## config.mk

```make
export PLATFORM = asap7
export DESIGN_NAME = io_rx_controller
export DESIGN_NICKNAME = d
export VERILOG_FILES = /design/src/rtl/io_rx_controller.sv
export SDC_FILE = /design/constraint.sdc
export NUM_CORES = 1
export LEC_CHECK = 0
export BUFFER_PORTS_ARGS = -buffer_cell BUFx2_ASAP7_75t_R
export CAP_MARGIN = 0
export CORE_ASPECT_RATIO = 0.7
export CORE_MARGIN = 1
export CORE_UTILIZATION = 57
export CORNER = BC
export CTS_CLUSTER_SIZE = 14
export DETAILED_ROUTE_END_ITERATION = 10
export GPL_TIMING_DRIVEN = 1
export PLACE_DENSITY = 0.81
export SYNTH_ARGS = -nofsm -noshare
export SYNTH_HDL_FRONTEND = slang
export SYNTH_SLANG_ARGS = --single-unit
```

## constraint.sdc

```tcl
# times in ps, capacitances in fF
create_clock -name clk -period 590 [get_ports clk]
set_input_delay 147.5 -clock clk [delete_from_list [all_inputs] [get_ports clk]]
set_output_delay 147.5 -clock clk [all_outputs]
set_load 5 [all_outputs]
```

## src/rtl/io_rx_controller.sv

```systemverilog
// Image SRAM geometry and control bundle shared by the SRAM-side controllers,
// plus the raster-order receive controller that writes the incoming byte stream.
package img_sram_pkg;
    typedef struct packed {
        logic       sense_en;   // active-low read sensing; held inactive by writers
        logic       write_en;
        logic [7:0] row;
        logic [7:0] col;
        logic [7:0] din;
    } img_sram_ctrl_t;
endpackage

// io_rx_controller: accepts one pixel byte per valid/ready transfer and writes
// it to the image SRAM one cycle later, row-major from (0,0).
module io_rx_controller
    import img_sram_pkg::*;
(
    input  logic           clk,
    input  logic           rstn,
    input  logic           en,
    input  logic [7:0]     nrows,
    input  logic [7:0]     ncols,
    input  logic [7:0]     din,
    input  logic           din_valid,
    output logic           din_ready,
    output logic           busy,
    output logic           done,
    output img_sram_ctrl_t sram_ctrl
);

    typedef enum logic [1:0] {
        IDLE  = 2'd0,
        RECV  = 2'd1,
        FLUSH = 2'd2,
        DONE  = 2'd3
    } state_t;

    state_t     state_q, state_d;
    logic [7:0] nrows_q, nrows_d;
    logic [7:0] ncols_q, ncols_d;
    logic [7:0] row_q, row_d;
    logic [7:0] col_q, col_d;
    logic       wr_pend_q, wr_pend_d;
    logic [7:0] wr_row_q, wr_row_d;
    logic [7:0] wr_col_q, wr_col_d;
    logic [7:0] wr_data_q, wr_data_d;

    logic       xfer;
    logic       last_col;
    logic       last_row;

    assign din_ready = (state_q == RECV);
    assign busy      = (state_q != IDLE);
    assign done      = (state_q == DONE);
    assign xfer      = din_valid & din_ready;
    assign last_col  = (col_q == (ncols_q - 8'd1));
    assign last_row  = (row_q == (nrows_q - 8'd1));

    // SRAM port is driven straight from the one-deep write stage
    always_comb begin
        sram_ctrl.sense_en = 1'b1;
        sram_ctrl.write_en = wr_pend_q;
        sram_ctrl.row      = wr_row_q;
        sram_ctrl.col      = wr_col_q;
        sram_ctrl.din      = wr_data_q;
    end

    // Next-state: frame sequencing, raster index advance and write-stage capture
    always_comb begin
        state_d   = state_q;
        nrows_d   = nrows_q;
        ncols_d   = ncols_q;
        row_d     = row_q;
        col_d     = col_q;
        wr_pend_d = xfer;
        wr_row_d  = wr_row_q;
        wr_col_d  = wr_col_q;
        wr_data_d = wr_data_q;
        case (state_q)
            IDLE: begin
                if (en) begin
                    if (nrows != 8'd0 && ncols != 8'd0) begin
                        nrows_d = nrows;
                        ncols_d = ncols;
                        row_d   = 8'd0;
                        col_d   = 8'd0;
                        state_d = RECV;
                    end else begin
                        state_d = DONE;
                    end
                end
            end
            RECV: begin
                if (xfer) begin
                    wr_row_d  = row_q;
                    wr_col_d  = col_q;
                    wr_data_d = din;
                    if (!last_col) begin
                        col_d = col_q + 8'd1;
                    end else if (!last_row) begin
                        col_d = 8'd0;
                        row_d = row_q + 8'd1;
                    end else begin
                        // final pixel: park indices at 0 so they never step past the frame
                        col_d   = 8'd0;
                        row_d   = 8'd0;
                        state_d = FLUSH;
                    end
                end
            end
            FLUSH:   state_d = DONE;
            DONE:    state_d = IDLE;
            default: state_d = IDLE;
        endcase
    end

    // State registers with synchronous active-low reset
    always_ff @(posedge clk) begin
        if (!rstn) begin
            state_q   <= IDLE;
            nrows_q   <= 8'd0;
            ncols_q   <= 8'd0;
            row_q     <= 8'd0;
            col_q     <= 8'd0;
            wr_pend_q <= 1'b0;
            wr_row_q  <= 8'd0;
            wr_col_q  <= 8'd0;
            wr_data_q <= 8'd0;
        end else begin
            state_q   <= state_d;
            nrows_q   <= nrows_d;
            ncols_q   <= ncols_d;
            row_q     <= row_d;
            col_q     <= col_d;
            wr_pend_q <= wr_pend_d;
            wr_row_q  <= wr_row_d;
            wr_col_q  <= wr_col_d;
            wr_data_q <= wr_data_d;
        end
    end

endmodule
```

; Word-level counts from Yosys, hierarchy flattened
; Cells that the tools add are included.
[op_classes]
mux = 15
n_bitwise = 1
n_addsub = 4
reduce_logical = 11
n_eq_ne = 10
[ops]
columns = operator, count
row1 = 8-bit 2-to-1 mux, 7
row2 = 8-bit one-hot mux with 2 select lines, 2
row3 = "8-bit by 1-bit adder with 8-bit output, second input constant", 2
row4 = 8-bit equality test, 2
row5 = 8-bit nonzero test, 2
row6 = "8-bit by 1-bit subtractor with 8-bit output, second input constant", 2
row7 = 2-bit 2-to-1 mux, 5
row8 = 2-bit one-hot mux with 4 select lines, 1
row9 = 4-bit AND reduction, 2
row10 = "2-bit by 1-bit inequality test with 1-bit output, second input constant", 3
row11 = 5-bit AND reduction, 1
row12 = "2-bit equality test, second input constant", 2
row13 = "2-bit inequality test, second input constant", 2
row14 = 2-bit nonzero test, 2
row15 = 3-bit AND reduction, 1
row16 = "2-bit by 1-bit equality test with 1-bit output, second input constant", 1
row17 = 2-bit logical NOT, 1
row18 = 2-bit AND reduction, 1
row19 = 1-bit bitwise AND, 1
row20 = 1-bit logical AND, 1
[word_totals]
input_bits = 28
word_cells = 50
ff_bits = 59

; Logic depth before layout (Yosys ltp)
; Gate-level depths: netlist of run 1.
[depth]
word_depth = 6
depth_mapped = 8
mapped_depth_nobuf = 6

; Least setup slack after synthesis of run 1
; No wires, ideal clock.
[synth_timing]
path_type = in2reg
from = input port nrows[2]
to = register col_q[4]
t_arrival_ps = 295.4
setup_time_ps = 15.4
n_path_buf = 1
path_slack_ps = 279.2
stages = 6
cell_sequence = OR4x1 -> OA221x2 -> NOR2x1 -> BUFx3 -> AO21x1 -> AND4x1
[synth_via]
elab_chain_cells = 4
[synth_rtl]
columns = element, line
row1 = from (decl), 21  ; input logic [7:0] nrows,
row2 = 8-bit nonzero test, 82  ; if (nrows != 8'd0 && ncols != 8'd0) begin
row3 = 1-bit logical AND, 82
row4 = 2-bit inequality test (no line), --
row5 = 4-bit AND reduction (no line), --
row6 = to (signal assigned), 134  ; col_q <= col_d;
row7 = to (decl), 42  ; logic [7:0] col_q, col_d;
; No other way between the ends.
; A chain may end at the register's enable or synchronous reset.

; Worst setup path in the final report of run 1
[layout_timing]
from = register state_q[0]
to = output port din_ready
[layout_via]
elab_chain_cells = 1
[layout_rtl]
columns = element, line
row1 = from (decl), 38  ; state_t state_q, state_d;
row2 = from (signal assigned), 130  ; state_q <= state_d;
row3 = 2-bit by 1-bit equality test with 1-bit output, 52  ; assign din_ready = (state_q == RECV);
row4 = to (decl), 25  ; output logic din_ready,
; No other way between the ends.

==> metrics.md, run 1 <==
| Metric | Value |
|---|---|
| Crit path kind | `flip-flop to output port` |
| Mapped Area | `47.2 um2` |
| Netlist cell types | `40` |
| Setup-failing EPs final | `0` |
| Crit path max fanout | `18` |
| Post-DP Area | `51.0 um2` |
| CP Cell Sequence | `INVx1, AND2x2, BUFx2` |
| Max incr delay on CP | `55 ps` |
| Final setup TNS | `0 ps` |
| Utilization after layout | `67.1%` |
| ANT cells | `0` |
| IO Port Bufs | `55` |
| GRT Resource Usage Total | `8.71%` |
| Worst path top cell family by delay | `flip-flops` |
| Final period demand of the worst path | `337 ps` |
| Fmax | `2970 MHz` |
| Syn Inst Count | `361` |
| Wire per inst | `1.84 um` |
| DRC errors left | `0` |
| Gr ovfl total | `0` |
| Initial DRC Count | `100` |
| Synth-to-Final Area Change | `12.5%` |
| Commonest non-fill, non-tap cells in the layout | `DFFHQNx1, BUFx2, INVx1` |
| Io pins | `57` |
| Crit. End Element | `output port` |
| First-pass GRT wire length | `1370 um` |
| Mapped Nets | `389` |
| Initial core utilization | `59.7%` |
| Final WL | `846 um` |
| Area of the die | `124 um2` |
| Placement Setup Slack | `236 ps` |
| Core box area | `79.1 um2` |
| CP bufs+invs | `2` |
| TritonRoute pass-1 iters | `4` |
| Post-DP HPWL | `618 um` |
| Vias per inst | `7.25` |
| Prevailing post-synth register cell | `DFFHQNx1` |
| Flops & latches, synth | `59` |
| Hold Buf Count CTS | `0` |
| RSZ-0062 raised after global routing | `no` |
| Clock Path Buffers | `2` |
| Vias | `3,344` |
| Post-route cell area | `53.1 um2` |
| Setup Skew | `2.49 ps` |
| Sequential area share after synthesis | `36.4%` |
| Clock net sink count | `59` |
| Final worst slack | `253 ps` |
| Final Hold Viols | `0` |
| Status | `finished, final reports clean` |
| Worst Hold Class | `flip-flop to flip-flop` |
| Critical path startpoint category | `flip-flop` |
| GPL Wtd Cong | `0.550` |
| Antenna viol nets, final | `0` |
| Fin nets | `431` |
| Resize count post-CTS | `0` |
| Clock transition at path regs | `15 ps` |
| Design Power | `430 uW` |
| CTS tree | `done` |
| CP max-delay cell | `DFFHQNx1` |
| Crit path DAT | `189 ps` |
| CTS Buf Count | `9` |
| Pins over their slew limit | `0` |
| Commonest non-fill, non-tap cell in the layout | `DFFHQNx1` |
| Period Utilization, post-route | `57.1%` |
| FILL cells | `427` |
| Synth async-reset ratio | `0%` |
| Chip width | `12.9 um` |
| CTS HTree Levels | `3` |
| Peak VDD IR | `3830 uV` |
| Largest net degree at the start of global routing | `68` |
| PwrDens | `8090 nW/um2` |
| Root Buffer | `BUFx4` |
| FP Rows | `27` |
| Post-Syn Area per Cell | `0.131 um2` |
| Worst-skew pair later-pin latency | `46 ps` |
| Max capacitance violation total | `0` |
| Relative slew slack | `51.4%` |
| Vias in the first global route | `3,010` |
| Layout cell share with drive strength beyond 1 | `47.9%` |
| Lkg Pwr | `34.4 nW` |
| Chip Height | `9.62 um` |
| Worst-margin pin slew | `156 ps` |
| Warnings, synthesis | `1` |
| Setup bufs post-CTS | `0` |
| Worst path required time | `443 ps` |
## flip-flops by register name (all words and copies together), names as in the netlist
| signal | flops |
|---|---|
| col_q | 8 |
| ncols_q | 8 |
| nrows_q | 8 |
| row_q | 8 |
| state_q | 2 |
| wr_col_q | 8 |
| wr_data_q | 8 |
| wr_pend_q | 1 |
| wr_row_q | 8 |
## logic make-up after synthesis
family,share of synthesized area (%)
AOI/OAI and AO/OA,22.6
xor gates and xnor gates,6.88
buffers and inverters,8.73
DFF,36.4
other,0.0926
and+or+nand+nor,25.2
## tightest hold or removal path, delay by kind of cell (launching register included)
family                 cells  cell delay, ps
DFF                        1              36
buffers and inverters      1               7
AOI/OAI and AO/OA          1              21
## routing by layer
layer	wire [um]	vias up	global-route usage, %	share of wire, %
M1	-	1347	-	-
M7	0	-	0	0
M6	0	0	0	0
M4	98	24	4.44	12
M2	377	1774	21.4	45
M3	348	199	14.3	41
M5	22	0	2.72	2.6
## power by group
group	switching (mW)	internal, mW
Combinational	0.0501	0.0548
Sequential	0.0106	0.165
Clock	0.0584	0.0909
## through the flow
step                      hold slack [ps]  std cells
after global placement               51.4        446
after detailed placement             51.4        446
final                                51.9        461
after floorplan                      53.0        361
after CTS                            51.9        461
after global routing                 53.4        461
## Yosys cell counts (all sizes together), types with 4 or more instances
cell	instances	area, um2
NAND2	19	1.66
OR4	5	0.510
OR2	32	2.80
AND4	12	1.28
OA211	42	4.90
AO32	7	0.816
AND3	12	1.05
AOI21	4	0.467
XNOR2	18	2.93
OR3	10	0.875
INV	50	2.19
OA21	4	0.408
AND5	7	1.17
AO221	9	1.39
BUF	25	1.94
AND2	11	0.962
AO21	4	0.350
NOR2	7	0.612
DFFHQN	59	17.2
## path summary, 6_finish.rpt
kind	startpoint	to	slack [ps]	cells after the start
worst max-delay path	state_q[0]	din_ready	253	3
worst max register to register	state_q[0]	col_q[7]	322	7
worst min register to register	wr_col_q[5]	wr_col_q[5]	52	2
worst min-delay path	wr_col_q[5]	wr_col_q[5]	52	2
## area by class of cell
| type | count | area (um2) | area share (%) |
|---|---|---|---|
| clock buffer | 14 | 2.06 | 3.87 |
| tap | 54 | 1.57 | 2.96 |
| sequential | 59 | 17.2 | 32.4 |
| inverter | 50 | 2.19 | 4.12 |
| timing repair buffer | 56 | 4.10 | 7.71 |
| multi-input combinational | 226 | 25.9 | 48.7 |
| tie | 1 | 0.0437 | 0.0823 |
| clock inverter | 1 | 0.102 | 0.192 |
Note: power is estimated with default switching activity, not from simulation.
==> inputs of run 2 (changes only) <==
Clock period 590 ps to 310 ps, I/O delays scaled along.
==> run 2 against run 1 <==
- global-route usage increased by 0.28 points
- clock skew is 0.066 ps higher
- final cell count grew 1.1%
- clock power rose by 52%
- core utilization decreased by 0.074 points
- critical path depth stayed put
- register-to-register slack got worse by 260 ps
- via count up 1.8%
- wire length rose by 2.0%
- non-clock buffer count rose by 4
- power rose by 77%
- sequential cell count stayed put
- critical endpoint unchanged
- highest routed layer unchanged
==> metrics.md, run 2 (synthesis gave the netlist of run 1 again) <==
| Metric | Value |
|---|---|
| Setup-failing EPs final | `0` |
| M3 routed WL | `357 um` |
| Worst path required time | `233 ps` |
| CP Cell Sequence | `INVx1, AND2x2, BUFx2` |
| Vias in the first global route | `3,045` |
| Clock Path Buffers | `2` |
| Area of the die | `124 um2` |
| ANT cells | `0` |
| Fmax | `3760 MHz` |
| Post-Place Cells | `450` |
| Hold path depth | `2` |
| Worst path top cell family by delay | `flip-flops` |
| Peak VDD IR | `6510 uV` |
| Synth-to-Final Area Change | `12.3%` |
| CP bufs+invs | `2` |
| Commonest non-fill, non-tap cell in the layout | `DFFHQNx1` |
| Gr ovfl total | `0` |
| Worst-margin pin slew | `102 ps` |
| Worst Hold Class | `primary input to flip-flop` |
| CTS Buf Count | `9` |
| Crit path max fanout | `18` |
| Vias | `3,405` |
| PwrDens | `14,400 nW/um2` |
| CP Depth | `3` |
| GRT Resource Usage Total | `8.99%` |
| FP Rows | `27` |
| Crit. End Element | `output port` |
| DRC errors left | `0` |
| Setup bufs post-CTS | `0` |
| Final worst slack | `44.1 ps` |
| Max Used Layer | `M5` |
| Layout cell share with drive strength beyond 1 | `48.5%` |
| First-pass GRT wire length | `1420 um` |
| Setup Skew | `2.56 ps` |
| Pins over their slew limit | `0` |
| Period Utilization, post-route | `85.8%` |
| Final period demand of the worst path | `266 ps` |
| Wire per inst | `1.85 um` |
| Worst Reg2Reg Path Length in Cells | `6` |
| Final Hold Viols | `0` |
| Root Buffer | `BUFx4` |
| Largest net degree at the start of global routing | `44` |
| Crit. Startpoint | `state_q[0]` |
| Final WL | `863 um` |
| Placement Setup Slack | `50.0 ps` |
| Critical path startpoint category | `flip-flop` |
| Clock net sink count | `59` |
| CTS HTree Levels | `3` |
| RSZ-0062 raised after global routing | `no` |
| Final std cells w/o fill | `466` |
| GPL Wtd Cong | `0.552` |
| Relative slew slack | `68.2%` |
| FILL cells | `414` |
| Crit path DAT | `188 ps` |
| Max incr delay on CP | `54 ps` |
| Status | `finished, final reports clean` |
| Io pins | `57` |
| Initial core utilization | `59.7%` |
| Detail Route M4 WL | `102 um` |
| Final setup TNS | `0 ps` |
| Lkg Pwr | `34.2 nW` |
| CP max-delay cell | `DFFHQNx1` |
| Post-DP HPWL | `650 um` |
| Max capacitance violation total | `0` |
| Chip Height | `9.62 um` |
| Worst-skew pair later-pin latency | `46 ps` |
| Post-DP Area | `51.4 um2` |
| Chip width | `12.9 um` |
| Commonest non-fill, non-tap cells in the layout | `DFFHQNx1, BUFx2, INVx1` |
| Resize count post-CTS | `0` |
| Initial DRC Count | `92` |
| Hold Buf Count CTS | `0` |
| Hold Startpoint | `din[4]` |
| Antenna viol nets, final | `0` |
| CTS tree | `done` |
| Post-route cell area | `53.1 um2` |
| TritonRoute pass-1 iters | `4` |
| Core box area | `79.1 um2` |
| Fin nets | `435` |
| Vias per inst | `7.31` |
| Clock transition at path regs | `16 ps` |
| Crit path kind | `flip-flop to output port` |
| Wire length on M2 | `379 um` |
| IO Port Bufs | `55` |
| RR Startpoint | `ncols_q[3]` |
[run 2: final timing paths]
| check | to | slack [ps] |
|---|---|---|
| worst min register to register | wr_row_q[6] | 52 |
| worst max register to register | row_q[0] | 65 |
| worst max-delay path | din_ready | 44 |
| worst min-delay path | wr_data_q[4] | 50 |
[run 2: where the power goes]
group	leakage, nW	switching [mW]	internal, mW
combinational	23.3	0.0964	0.105
sequential	9.62	0.0202	0.314
clock	1.31	0.118	0.108
[run 2: routing by layer]
metal | GRT usage (%) | up-vias
M5 | 2.41 | 0
M4 | 4.86 | 27
M6 | 0 | 0
M7 | 0 | -
M3 | 15.0 | 211
M2 | 21.9 | 1808
M1 | - | 1359
[run 2: cell type report]
class / instances / area [um2] / share of cell area, %
Multi-Input combinational cell: 226 / 25.9 / 48.7
Sequential cell: 59 / 17.2 / 32.4
Timing Repair Buffer: 60 / 4.51 / 8.49
Inverter: 50 / 2.19 / 4.12
Tap cell: 54 / 1.57 / 2.97
Clock buffer: 11 / 1.27 / 2.39
Clock inverter: 5 / 0.423 / 0.797
Tie cell: 1 / 0.0437 / 0.0824
[run 2: through the flow]
stage | util, % | total power, mW | hold WS (ps)
after global routing | 67.1 | 0.783 | 47.3
after global placement | 64.9 | 0.544 | 51.3
after floorplan | - | 0.516 | 53.0
final | 67.1 | 0.763 | 50.1
after CTS | 67.1 | 0.766 | 49.1
after detailed placement | 64.9 | 0.546 | 51.7
==> inputs of run 3 (changes only) <==
Settings changed: BUFFER_PORTS_ARGS -buffer_cell BUFx2_ASAP7_75t_R to -buffer_cell BUFx3_ASAP7_75t_R, REMOVE_ABC_BUFFERS set to 1, TNS_END_PERCENT set to 1.
==> run 3 against run 2 <==
- combinational power rose by 2%
- critical endpoint unchanged
- largest power group is now clock
- die area did not move
- global-route usage fell by 0.18 points
==> metrics.md, run 3 (synthesis gave the netlist of run 1 again) <==
| Metric | Value |
|---|---|
| Reg2reg setup slack | `68 ps` |
| Final period demand of the worst path | `261 ps` |
| Chip Height | `9.62 um` |
| GPL Wtd Cong | `0.539` |
| Relative slew slack | `60.4%` |
| Critical path startpoint category | `flip-flop` |
| Area of the die | `124 um2` |
| Fin nets | `434` |
| Wire per inst | `1.81 um` |
| Chip width | `12.9 um` |
| Worst Reg2Reg Path Length in Cells | `6` |
| Final WL | `838 um` |
| Pins over their slew limit | `0` |
| Logic pwr share | `23.4%` |
| Layout cell share with drive strength beyond 1 | `48.3%` |
| Worst path required time | `233 ps` |
| Worst Hold Class | `primary input to flip-flop` |
| Hold endpoint | `wr_data_q[7]` |
| Clock Path Buffers | `2` |
| Final std cells w/o fill | `464` |
| Vias in the first global route | `3,099` |
| Final setup TNS | `0 ps` |
| Core box area | `79.1 um2` |
| Vias | `3,296` |
| CTS tree | `done` |
| Commonest non-fill, non-tap cells in the layout | `DFFHQNx1, BUFx3, INVx1` |
| DRC errors left | `0` |
| Final Hold Viols | `0` |
| First-pass GRT wire length | `1410 um` |
| Resize count post-CTS | `0` |
| Synth-to-Final Area Change | `15.7%` |
| Post-DP HPWL | `592 um` |
| RSZ-0062 raised after global routing | `no` |
| Hold Buf Count CTS | `0` |
| Crit path kind | `flip-flop to output port` |
| Setup Skew | `2.92 ps` |
| Clock transition at path regs | `16 ps` |
| FF/Latch Area | `17.2 um2` |
| Sw Ratio | `25.9%` |
| Seq pwr share | `38.0%` |
| ANT cells | `0` |
| Peak VDD IR | `8690 uV` |
| Fmax | `3840 MHz` |
| Post-Place Cells | `449` |
| Io pins | `57` |
| Hold path depth | `2` |
| Worst-margin pin slew | `127 ps` |
| Crit path max fanout | `18` |
| CTS Buf Count | `9` |
| GRT Resource Usage Total | `8.81%` |
| Internal cell power | `653 uW` |
| Power share of the clock group | `38.5%` |
| Root Buffer | `BUFx4` |
| Area of the multi-input gates | `25.9 um2` |
| FP Rows | `27` |
| Initial DRC Count | `77` |
| FILL cells | `429` |
| Design Power | `880 uW` |
| CTS HTree Levels | `3` |
| NetSw | `228 uW` |
| Gr ovfl total | `0` |
| Crit path DAT | `183 ps` |
| RR Startpoint | `state_q[1]` |
| Lkg Pwr | `36.5 nW` |
| Period Utilization, post-route | `84.1%` |
| Vias per inst | `7.10` |
| Final hold slack | `49.7 ps` |
| Setup-failing EPs final | `0` |
| Utilization after layout | `69.1%` |
| PwrDens | `16,100 nW/um2` |
| Reg2reg end | `col_q[7]` |
| Crit. End Element | `output port` |
| Antenna viol nets, final | `0` |
| IO Port Bufs | `55` |
| Status | `finished, final reports clean` |
| Initial core utilization | `59.7%` |
| Setup bufs post-CTS | `0` |
| TritonRoute pass-1 iters | `4` |
| Clock net sink count | `59` |
| Hold Startpoint | `din[7]` |
| Worst-skew pair later-pin latency | `46 ps` |
| Max capacitance violation total | `0` |
| Largest net degree at the start of global routing | `68` |
## run 3: through the flow
step | setup slack, ps | area, um2
floorplan | 15.0 | 45.3
global placement | 35.9 | 52.0
detailed placement | 33.6 | 52.0
CTS | 50.5 | 54.6
global route | 42.7 | 54.6
finish | 49.4 | 54.6
## run 3: cell type report
| cell class | count | area share (%) |
|---|---|---|
| multi-input combinational | 226 | 47.3 |
| sequential | 59 | 31.5 |
| timing repair buffer | 59 | 9.45 |
| clock buffer | 15 | 4.78 |
| inverter | 50 | 4.00 |
| tap | 54 | 2.88 |
| tie | 1 | 0.0800 |
## run 3: power by group through the flow
stage / logic (mW) / registers [mW] / clock network (mW)
after floorplan: 0.163 / 0.342 / 0
after CTS: 0.207 / 0.335 / 0.341
after global placement: 0.205 / 0.344 / 0
after detailed placement: 0.206 / 0.345 / 0
after global routing: 0.215 / 0.336 / 0.349
final: 0.206 / 0.335 / 0.339
## run 3: critical path: stages, from the launching register on
cell and delay [ps]:
DFFHQNx1 54, INVx1 20, AND2x2 36, BUFx3 24
## run 3: how the worst max path moves through the flow
stage | cells after the start | startpoint | end | slack, ps
6_report | 3 | state_q[0] | din_ready | 49
5_1_grt | 3 | state_q[0] | din_ready | 43
4_1_cts | 3 | state_q[0] | din_ready | 51
3_5_place_dp | 7 | nrows[6] | col_q[7] | 34
3_3_place_gp | 7 | nrows[2] | col_q[7] | 36
2_1_floorplan | 5 | din_valid | col_q[7] | 15
## run 3: metal layers
layer | up-vias | GRT usage (%) | routed length, um
M7 | - | 0 | 0
M4 | 23 | 4.28 | 90
M3 | 180 | 15.2 | 353
M2 | 1740 | 21.4 | 380
M1 | 1353 | - | -
M5 | 0 | 2.20 | 15
M6 | 0 | 0 | 0
